`src/rtl/powlib_busslvreg.sv`:
```
// rtl/powlib_busslvreg.sv - register-file bus slave: beat writes, read-request beats answered on a response stream.
// Optional: define POWLIB_BUSSLVREG_ERRCNT_EN to add a saturating out-of-range beat counter (errcnt).
module powlib_busslvreg #(
  parameter int              B_AW   = 16,
  parameter int              B_DW   = 32,
  parameter logic [B_AW-1:0] B_BASE = 16'h2000,
  parameter int              R      = 4,
  parameter logic [B_DW-1:0] INIT   = '0,
  parameter                  ID     = "BUSSLVREG",
  parameter int              EDBG   = 0
) (
  input  logic                clk,
  input  logic                rst,
  input  logic [B_DW-1:0]     rddata,
  input  logic [B_AW-1:0]     rdaddr,
  input  logic                rdvld,
  output logic                rdrdy,
  output logic [B_DW-1:0]     wrdata,
  output logic [B_AW-1:0]     wraddr,
  output logic                wrvld,
  input  logic                wrrdy,
`ifdef POWLIB_BUSSLVREG_ERRCNT_EN
  output logic [7:0]          errcnt,
`endif
  output logic [R*B_DW-1:0]   regout
);

  localparam int IW = (R > 1) ? $clog2(R) : 1;
  localparam logic [B_AW:0] R_LIM  = (B_AW+1)'(R);
  localparam logic [B_AW:0] R2_LIM = (B_AW+1)'(2 * R);
  localparam logic [IW-1:0] IDX_MASK = IW'(R - 1);

  typedef enum logic {IDLE = 1'b0, RESP = 1'b1} state_t;

  state_t          state, state_nxt;
  logic [B_DW-1:0] regs [R];
  logic [B_AW-1:0] off;
  logic [IW-1:0]   idx;
  logic            accept, is_wr, is_rd, is_oor;

  // Modulo subtraction lets a window that straddles 2^B_AW decode correctly.
  assign off    = rdaddr - B_BASE;
  assign idx    = off[IW-1:0] & IDX_MASK;
  assign is_wr  = ({1'b0, off} < R_LIM);
  assign is_rd  = !is_wr && ({1'b0, off} < R2_LIM);
  assign is_oor = !is_wr && !is_rd;

  assign rdrdy  = ~rst && (state == IDLE);
  assign accept = rdvld && rdrdy;
  assign wrvld  = (state == RESP);

  always_comb begin
    state_nxt = state;
    case (state)
      IDLE: if (accept && is_rd) state_nxt = RESP;
      RESP: if (wrrdy)           state_nxt = IDLE;
      default:                   state_nxt = IDLE;
    endcase
  end

  always_ff @(posedge clk) begin
    if (rst) begin
      state <= IDLE;
    end else begin
      state <= state_nxt;
    end
  end

  always_ff @(posedge clk) begin
    if (rst) begin
      wrdata <= '0;
      wraddr <= '0;
    end else if (accept && is_rd) begin
      wrdata <= regs[idx];
      wraddr <= rddata[B_AW-1:0];
    end
  end

  always_ff @(posedge clk) begin
    if (rst) begin
      for (int k = 0; k < R; k++) regs[k] <= INIT;
    end else if (accept && is_wr) begin
      regs[idx] <= rddata;
    end
  end

  always_comb begin
    for (int k = 0; k < R; k++) regout[k*B_DW +: B_DW] = regs[k];
  end

`ifdef POWLIB_BUSSLVREG_ERRCNT_EN
  always_ff @(posedge clk) begin
    if (rst) begin
      errcnt <= '0;
    end else if (accept && is_oor && (errcnt != 8'hFF)) begin
      errcnt <= errcnt + 8'd1;
    end
  end
`else
  logic unused_oor;
  assign unused_oor = is_oor;
`endif

  // Debug identity hooks have no hardware effect.
  if ((EDBG != 0) && (ID != "")) begin : g_edbg
  end

endmodule

```
`config.mk`:
```
export PLATFORM = asap7
export DESIGN_NAME = powlib_busslvreg
export DESIGN_NICKNAME = d
export VERILOG_FILES = /design/src/rtl/powlib_busslvreg.sv
export SDC_FILE = /design/constraint.sdc
export NUM_CORES = 1
export LEC_CHECK = 0
export BUFFER_PORTS_ARGS = -buffer_cell BUFx4_ASAP7_75t_R
export CELL_PAD_IN_SITES_DETAIL_PLACEMENT = 1
export CELL_PAD_IN_SITES_GLOBAL_PLACEMENT = 1
export CORE_MARGIN = 2.5
export CORE_UTILIZATION = 40
export CORNER = TC
export CTS_BUF_LIST = BUFx4_ASAP7_75t_R BUFx8_ASAP7_75t_R
export DETAILED_ROUTE_END_ITERATION = 12
export PLACE_DENSITY_LB_ADDON = 0.1
export SYNTH_ARGS = -nofsm -noshare
export SYNTH_HDL_FRONTEND = slang
export SYNTH_SLANG_ARGS = --single-unit
```
`constraint.sdc`:
```
# times in ps, capacitances in fF
create_clock -name clk -period 520 [get_ports clk]
set_clock_uncertainty 5 [all_clocks]
set_input_delay 52 -clock clk [delete_from_list [all_inputs] [get_ports clk]]
set_output_delay 52 -clock clk [all_outputs]
set_load 1 [all_outputs]
```
==> flow_summary.toml, run 1 <==
[status]
status = "finished, final reports clean"

[synth]
yosysTopAreaCell = "DFFHQNx1"
synth_cell_types = 22
synth-simple-area-share = 0.239
synth_area_per_cell_um2 = 0.121
syn-num-nets = 1010
synth_comb_area_leader = "simple AND/OR/NAND/NOR gates"
synthAdderAreaFrac = 0
synth-xor-area-share = 0
synth-compound-area-share = 0.188
syn_area_um2 = 116
synth_top_area_share = 0.447
ys_seq_area_frac = 0.447
yosysWarnings = 1
synth_area_leaders = "DFFHQNx1, NAND2x1, AND3x1, OA211x2, AO21x1"
ys_ff_latch = 177
synthesis.instances = 958

[power]
power.internal_uw = 558
seq_power_share = 0.547
p_sw_frac = 0.240
clkPwrFrac = 0.383
p_comb_frac = 0.070
p_sw_uw = 176
powerDensity_nw_per_um2 = 5100
vdd_drop_max_mv = 1.95
p_leak_nw = 159
power_uw = 735

[finish]
layout_commonest_cell = "BUFx4"
layout_common_cells = "BUFx4, INVx1, DFFHQNx1, NAND2x1, AND3x1"
final_nets = 1225
n_antenna_cell = 0
area_growth_pct = 24.6
final_cells = 1309
drive_above_1_share = 0.348

[drt]
drc = 0
drt_pass1_iterations = 4
wl_per_cell_um = 2.76
ant_nets = 0
drt-m2-wl_um = 1370
drtIter0Drc = 214
dr_wl_m4_um = 454
vias = 9494
vias_per_cell = 7.25
wl_m3_um = 1610
wirelength_um = 3610

[grt]
grt.total_usage = 0.0882
grt_pass1_vias = 8712
grt_start_max_net_pins = 147
grt_pass1_wl_um = 5260
overflow = 0

[floorplanning]
core_um2 = 284
die_h_um = 22.0
die_area_um2 = 484
start_util = 0.407
die_width_um = 22.0
num_io_pins = 230
rows = 62

[placement]
hpwl_um = 2390
io_buffers = 229
dp_cells = 1243
pre_cts_ws_ps = 131
finalWeightedCongestion = 0.534

[clocking]
cts.sinks = 177
ctsLongestPathBuffers = 2
numCtsBuffers = 17
cts.clk_slew.worst_paths_ps = 22
htree_levels = 4
postCtsSetupBuffers = 0
cts_tree = "done"
root_buffer = "BUFx4"
clock_latency_ps = 82

[sta]
setup_viol = 0
tightest_slew_ps = 241
fmax_mhz = 2910
maxSlewViolCount = 0
setup_ws_ps = 176
finalSetupTns_ps = 0
min_period_ps = 344
final.period_utilization = 0.661
slew_headroom = 0.248
rsz0062_at_grt = "no"
hold_violations = 0

[critical_path]
cp_cell_sequence = "INVx1 > OR4x1 > OR3x1 > AO221x1 > AO32x1"
required_ps = 586
endpoint_kind = "flip-flop"
cp_max_fo = 32
start_kind = "flip-flop"
max_stage_delay_ps = 107
crit_slowest_cell = "AO221x1"
cp_data_arrival_time_ps = 410
worstSetupPathType = "flip-flop to flip-flop"

[flow_run]
max_cap_viol_count = 0

[hold_path]
min_path_type = "input pin to flip-flop"
-- cells in the mapped netlist --
| cell | instances |
|---|---|
| AND2x2 | 4 |
| AND3x1 | 108 |
| AND3x2 | 20 |
| AND4x1 | 1 |
| AND5x1 | 3 |
| AO21x1 | 96 |
| AO221x1 | 1 |
| AO32x1 | 32 |
| BUFx12f | 3 |
| BUFx2 | 56 |
| BUFx3 | 16 |
| BUFx6f | 1 |
| DFFHQNx1 | 177 |
| INVx1 | 188 |
| NAND2x1 | 112 |
| NOR2x1 | 7 |
| NOR2x2 | 3 |
| OA211x2 | 79 |
| OA21x2 | 2 |
| OR3x1 | 37 |
| OR4x1 | 10 |
| OR5x1 | 2 |
-- logic make-up after synthesis --
family,count (synthesis)
buffers and inverters,264
AND/OR/NAND/NOR,307
AO/OA/AOI/OAI,210
flip-flops,177
-- worst paths after layout --
kind / start / cells past startpoint / to / slack [ps]
hold reg to reg: wrdata[1] / 2 / wrdata[1] / 61
setup reg to reg: wrvld / 5 / regs[3][12] / 176
setup / recovery: wrvld / 5 / regs[3][12] / 176
hold / removal: rddata[27] / 3 / regs[2][27] / 12
-- per-stage QoR --
step	hold WS (ps)	util	area, µm²
after detailed placement	60.4	0.483	137
after global routing	6.51	0.507	144
final	11.6	0.507	144
after floorplan	44.2	-	116
after global placement	60.0	0.483	137
after CTS	9.37	0.507	144
-- per-layer routing --
| metal | track usage | share of wire | up-vias |
|---|---|---|---|
| M1 | - | - | 3607 |
| M2 | 0.189 | 0.38 | 5173 |
| M3 | 0.165 | 0.44 | 572 |
| M4 | 0.0485 | 0.13 | 142 |
| M5 | 0.0306 | 0.050 | 0 |
| M6 | 0 | 0 | 0 |
| M7 | 0 | 0 | - |
-- state kept, by name, summed over array words and instances, names as in the netlist --
name	flops
regs	128
wraddr	16
wrdata	32
wrvld	1
-- timing repair --
| item | CTS | global route |
|---|---|---|
| hold endpoints to repair | 126 | 0 |
| setup endpoints to repair | 0 | 0 |
| hold buffers | 35 | 0 |
| gates resized for setup | 0 | 0 |
-- power by group through the flow --
stage          Combinational [mW]  Clock (mW)  Sequential [mW]
5_1_grt                    0.0541       0.296            0.401
3_5_place_dp               0.0471           0            0.418
2_1_floorplan              0.0290           0            0.418
4_1_cts                    0.0515       0.284            0.402
6_report                   0.0515       0.282            0.402
3_3_place_gp               0.0469           0            0.418
-- layout make-up --
cell class / count / area [µm²]
Clock buffer: 22 / 3.48
Inverter: 188 / 8.25
Sequential cell: 177 / 51.6
Clock inverter: 9 / 0.729
Tap cell: 124 / 3.62
Timing Repair Buffer: 272 / 27.0
Multi-Input combinational cell: 517 / 49.3
Fill cell: 1971 / 140
-- worst max-delay path: cells and delay by family (launching register included) --
family / cells / cell delay, ps
buffers and inverters: 1 / 19
and+or+nand+nor: 2 / 69
DFF: 1 / 59
AOI/OAI and AO/OA: 2 / 174
Power figures use the tool's default switching activity.
==> run 2, diff against run 1 <==
==> constraint.sdc (replaced) <==
# times in ps, capacitances in fF
create_clock -name clk -period 340 [get_ports clk]
set_clock_uncertainty 5 [all_clocks]
set_input_delay 34 -clock clk [delete_from_list [all_inputs] [get_ports clk]]
set_output_delay 34 -clock clk [all_outputs]
set_load 1 [all_outputs]
==> run 2 against run 1 <==
Against the previous run: the flow now finishes with violations (max-slew violations, negative setup slack); combinational power increased by 71%; flip-flop and latch count unchanged; critical path type is now input pin to flip-flop; highest routed layer unchanged; worst setup slack got worse by 180 ps.
==> flow_summary.toml, run 2 (synthesized netlist as in run 1, its figures left out) <==
[finish]
largest_reg_flops = 128
reg_top3 = "regs (128), wrdata (32), wraddr (16)"
final_nets = 1284
regMostFlops = "regs"
n_antenna_cell = 0
layout_common_cells = "BUFx4, INVx1, DFFHQNx1, NAND2x1, AND3x1"
layout_commonest_cell = "BUFx4"
fin_area_um2 = 150
area_growth_pct = 29.6
drive_above_1_share = 0.378

[sta]
slew_headroom = -0.509
setup_viol = 4
finalSetupTns_ps = -16.6
hold_violations = 0
final.period_utilization = 1.01
tightest_slew_ps = 483
fmax_mhz = 2900
min_period_ps = 345
setup_ws_ps = -5.00
maxSlewViolCount = 90
rsz0062_at_grt = "no"

[critical_path]
cp_max_fo = 144
cp_data_arrival_time_ps = 409
r2r_slack_ps = 43
endpoint_kind = "flip-flop"
critPathLaunch = "rst"
worstSetupPathType = "input pin to flip-flop"
reg2reg_from = "wrvld"
required_ps = 404
start_kind = "input pin"

[clocking]
ctsLongestPathBuffers = 2
cts.sinks = 177
cts.clk_slew.worst_paths_ps = 18
postCtsSetupBuffers = 0
htree_levels = 4
clock_latency_ps = 81
numCtsBuffers = 17
cts_tree = "done"
root_buffer = "BUFx4"

[hold_path]
hp-start = "rddata[1]"
min_path_type = "input pin to flip-flop"

[drt]
wl_per_cell_um = 2.72
vias_per_cell = 7.25
drtIter0Drc = 180
ant_nets = 0
vias = 9915
drc = 0
drt_pass1_iterations = 4
wirelength_um = 3720

[floorplanning]
core_um2 = 284
rows = 62
die_width_um = 22.0
die_h_um = 22.0
die_area_um2 = 484
start_util = 0.407
num_io_pins = 230

[status]
violations = "max-slew violations, negative setup slack"
status = "finished with violations"

[power]
vdd_drop_max_mv = 2.92
p_leak_nw = 169
powerDensity_nw_per_um2 = 7610

[grt]
grt_start_max_net_pins = 145
grt_pass1_vias = 9075
grt.total_usage = 0.0898
overflow = 0
grt_pass1_wl_um = 5390

[placement]
io_buffers = 229
hpwl_um = 2640
finalWeightedCongestion = 0.538
dpl-instance-area_um2 = 140

[flow_run]
max_cap_viol_count = 0
run 2: area by class of cell:
cell class                      instances  area (µm²)
Clock buffer                           22        3.56
Clock inverter                          8       0.700
Fill cell                            2053         134
Inverter                              188        8.25
Multi-Input combinational cell        517        49.3
Sequential cell                       177        51.6
Tap cell                              124        3.62
Timing Repair Buffer                  331        32.7
run 2: what timing repair did:
action / 4_1_cts / 5_1_grt
gates resized for setup: 0 / 0
hold buffers: 68 / 5
endpoints found under the hold margin: 145 / 5
run 2: where the power goes:
group / switching [mW] / internal, mW / leakage (nW)
clock: 0.226 / 0.210 / 5.59
combinational: 0.0470 / 0.0412 / 125
sequential: 0.00000704 / 0.615 / 38.7
run 2: stage by stage:
step / worst slack (ps) / power (mW) / hold slack (ps) / utilization / instances
after floorplan: 55.7 / 0.683 / 26.2 / - / 958
after global placement: 8.60 / 0.712 / 54.3 / 0.494 / 1264
after detailed placement: 8.34 / 0.712 / 54.6 / 0.494 / 1264
after CTS: 44.6 / 1.14 / 1.30 / 0.526 / 1362
after global routing: 29.8 / 1.16 / 0.105 / 0.528 / 1367
final: -5.00 / 1.14 / 5.96 / 0.528 / 1367
run 2: worst max-delay path, stage by stage:
cell and delay [ps]:
BUFx2 14, BUFx4 26, INVx3 10, BUFx6f 36, OA211x2 143
run 2: worst paths after layout:
path | depth (start not counted) | to
max | 5 | wraddr[6]
min | 3 | wraddr[1]
max reg2reg | 6 | wrdata[17]
min reg2reg | 2 | wrdata[30]
run 2: per-layer routing:
metal | share of wire | track usage | vias up | routed length, µm
M7 | 0 | 0 | - | 0
M1 | - | - | 3724 | -
M4 | 0.12 | 0.0482 | 150 | 461
M6 | 0 | 0 | 0 | 0
M2 | 0.38 | 0.191 | 5447 | 1400
M5 | 0.050 | 0.0296 | 0 | 186
M3 | 0.45 | 0.171 | 594 | 1680
==> run 3, diff against run 2 <==
--- a/config.mk
+++ b/config.mk
@@ -6,10 +6,10 @@
 export NUM_CORES = 1
 export LEC_CHECK = 0
 export BUFFER_PORTS_ARGS = -buffer_cell BUFx4_ASAP7_75t_R
-export CELL_PAD_IN_SITES_DETAIL_PLACEMENT = 1
-export CELL_PAD_IN_SITES_GLOBAL_PLACEMENT = 1
+export CELL_PAD_IN_SITES_DETAIL_PLACEMENT = 0
+export CELL_PAD_IN_SITES_GLOBAL_PLACEMENT = 2
 export CORE_MARGIN = 2.5
-export CORE_UTILIZATION = 40
+export CORE_UTILIZATION = 34
 export CORNER = TC
 export CTS_BUF_LIST = BUFx4_ASAP7_75t_R BUFx8_ASAP7_75t_R
 export DETAILED_ROUTE_END_ITERATION = 12
==> run 3 against run 2 <==
Against the previous run: the run now ends clean; power rose by 0.60%; clock power rose by 1%; die area is 14% higher; worst setup slack improved by 48 ps; core utilization decreased by 7.4 points; maximum frequency grew 16%; largest cell class unchanged; clock-buffer cell count is 2 lower; routed wire length up 2.4%.
==> flow_summary.toml, run 3 (synthesized netlist as in run 1, its figures left out) <==
[clocking]
htree_levels = 4
numCtsBuffers = 17
postCtsSetupBuffers = 0
cts_tree = "done"
cts.clk_slew.worst_paths_ps = 19
ctsLongestPathBuffers = 2
cts_resized = 0
root_buffer = "BUFx4"
clock_latency_ps = 81
holdBufCountCts = 68
cts.sinks = 177

[critical_path]
worstSetupPathType = "flip-flop to flip-flop"
start_kind = "flip-flop"
required_ps = 401
crit_slowest_cell = "DFFHQNx1"
cp_data_arrival_time_ps = 358
ff2ff_path_depth = 7
max_stage_delay_ps = 59
cp_max_fo = 13
cp_cell_sequence = "INVx1 > OR4x1 > OR4x1 > BUFx6f > BUFx3 > NAND2x1 > AND3x2"
endpoint_kind = "flip-flop"
crit_top_cell = "OR4x1"

[grt]
grt_pass1_vias = 8640
grt_start_max_net_pins = 77
overflow = 0
grt.total_usage = 0.0813
grt_pass1_wl_um = 5500

[sta]
fmax_mhz = 3370
final.period_utilization = 0.873
min_period_ps = 297
rsz0062_at_grt = "no"
tightest_slew_ps = 204
maxSlewViolCount = 0
finalSetupTns_ps = 0
setup_viol = 0
slew_headroom = 0.362
hold_violations = 0

[finish]
n_antenna_cell = 0
layout_commonest_cell = "BUFx4"
regMostFlops = "regs"
fillers = 1821
fin_util = 0.453
reg_top3 = "regs (128), wrdata (32), wraddr (16)"
regArea_um2 = 51.6
final_nets = 1297
largest_reg_flops = 128
layout_common_cells = "BUFx4, INVx1, DFFHQNx1, NAND2x1, AND3x1"
area_growth_pct = 30.2
drive_above_1_share = 0.386
multi_input_area_um2 = 49.3

[power]
powerDensity_nw_per_um2 = 7610
vdd_drop_max_mv = 3.03
p_leak_nw = 169

[floorplanning]
die_h_um = 23.4
core_um2 = 332
die_area_um2 = 549
start_util = 0.348
num_io_pins = 230
rows = 67
die_width_um = 23.4

[drt]
vias_per_cell = 6.99
wirelength_um = 3810
drtIter0Drc = 232
drt_pass1_iterations = 4
drc = 0
wl_per_cell_um = 2.74
vias = 9735
ant_nets = 0

[placement]
finalWeightedCongestion = 0.538
hpwl_um = 2690
io_buffers = 229

[flow_run]
max_cap_viol_count = 0

[hold_path]
min_path_type = "input pin to flip-flop"
hold_depth = 3

[status]
status = "finished, final reports clean"
[run 3: changes by cell type in the layout (fill, tap and decap cells not counted), sizes merged]
cell | before | now
BUF | 353 | 364
INV | 196 | 200
[run 3: layout make-up]
class,instances,share of cell area
Clock buffer,20,0.0223
Clock inverter,12,0.00678
Inverter,188,0.0548
Multi-Input combinational cell,517,0.328
Sequential cell,177,0.343
Tap cell,134,0.0260
Timing Repair Buffer,344,0.220
[run 3: final timing paths]
path              startpoint  slack, ps    endpoint
hold / removal    rddata[12]          8  wraddr[12]
setup reg to reg       wrvld         43   wrdata[8]
hold reg to reg   wrdata[27]         60  wrdata[27]
setup / recovery       wrvld         43   wrdata[8]
[run 3: per-layer routing]
layer,global-route usage,vias up,wire [µm],part of all wire
M7,0,-,0,0
M6,0,0,0,0
M5,0.0242,0,155,0.041
M4,0.0463,142,420,0.11
M3,0.153,535,1690,0.44
M2,0.175,5306,1540,0.40
M1,-,3752,-,-
[run 3: power by group]
group	internal (mW)	leakage [nW]	switching, mW
combinational	0.0419	124	0.0475
clock	0.204	5.71	0.238
sequential	0.614	38.7	0.00000701
[run 3: metrics by stage]
step                      instances  cell area (µm²)  setup slack, ps  total power [mW]  hold WS, ps
after detailed placement       1278              140             13.2             0.713         54.5
final                          1392              151             43.0              1.15         7.61
after global routing           1392              151             34.2              1.17      0.00756
after global placement         1278              140             13.8             0.713         53.8
after floorplan                 958              116             55.7             0.683         26.2
after CTS                      1378              150             46.2              1.15       0.0321
[run 3: critical path: cells and delay by family (launching register included)]
family,cells,cell delay [ps]
AND/OR/NAND/NOR,4,126
buffers and inverters,3,83
flip-flops,1,59
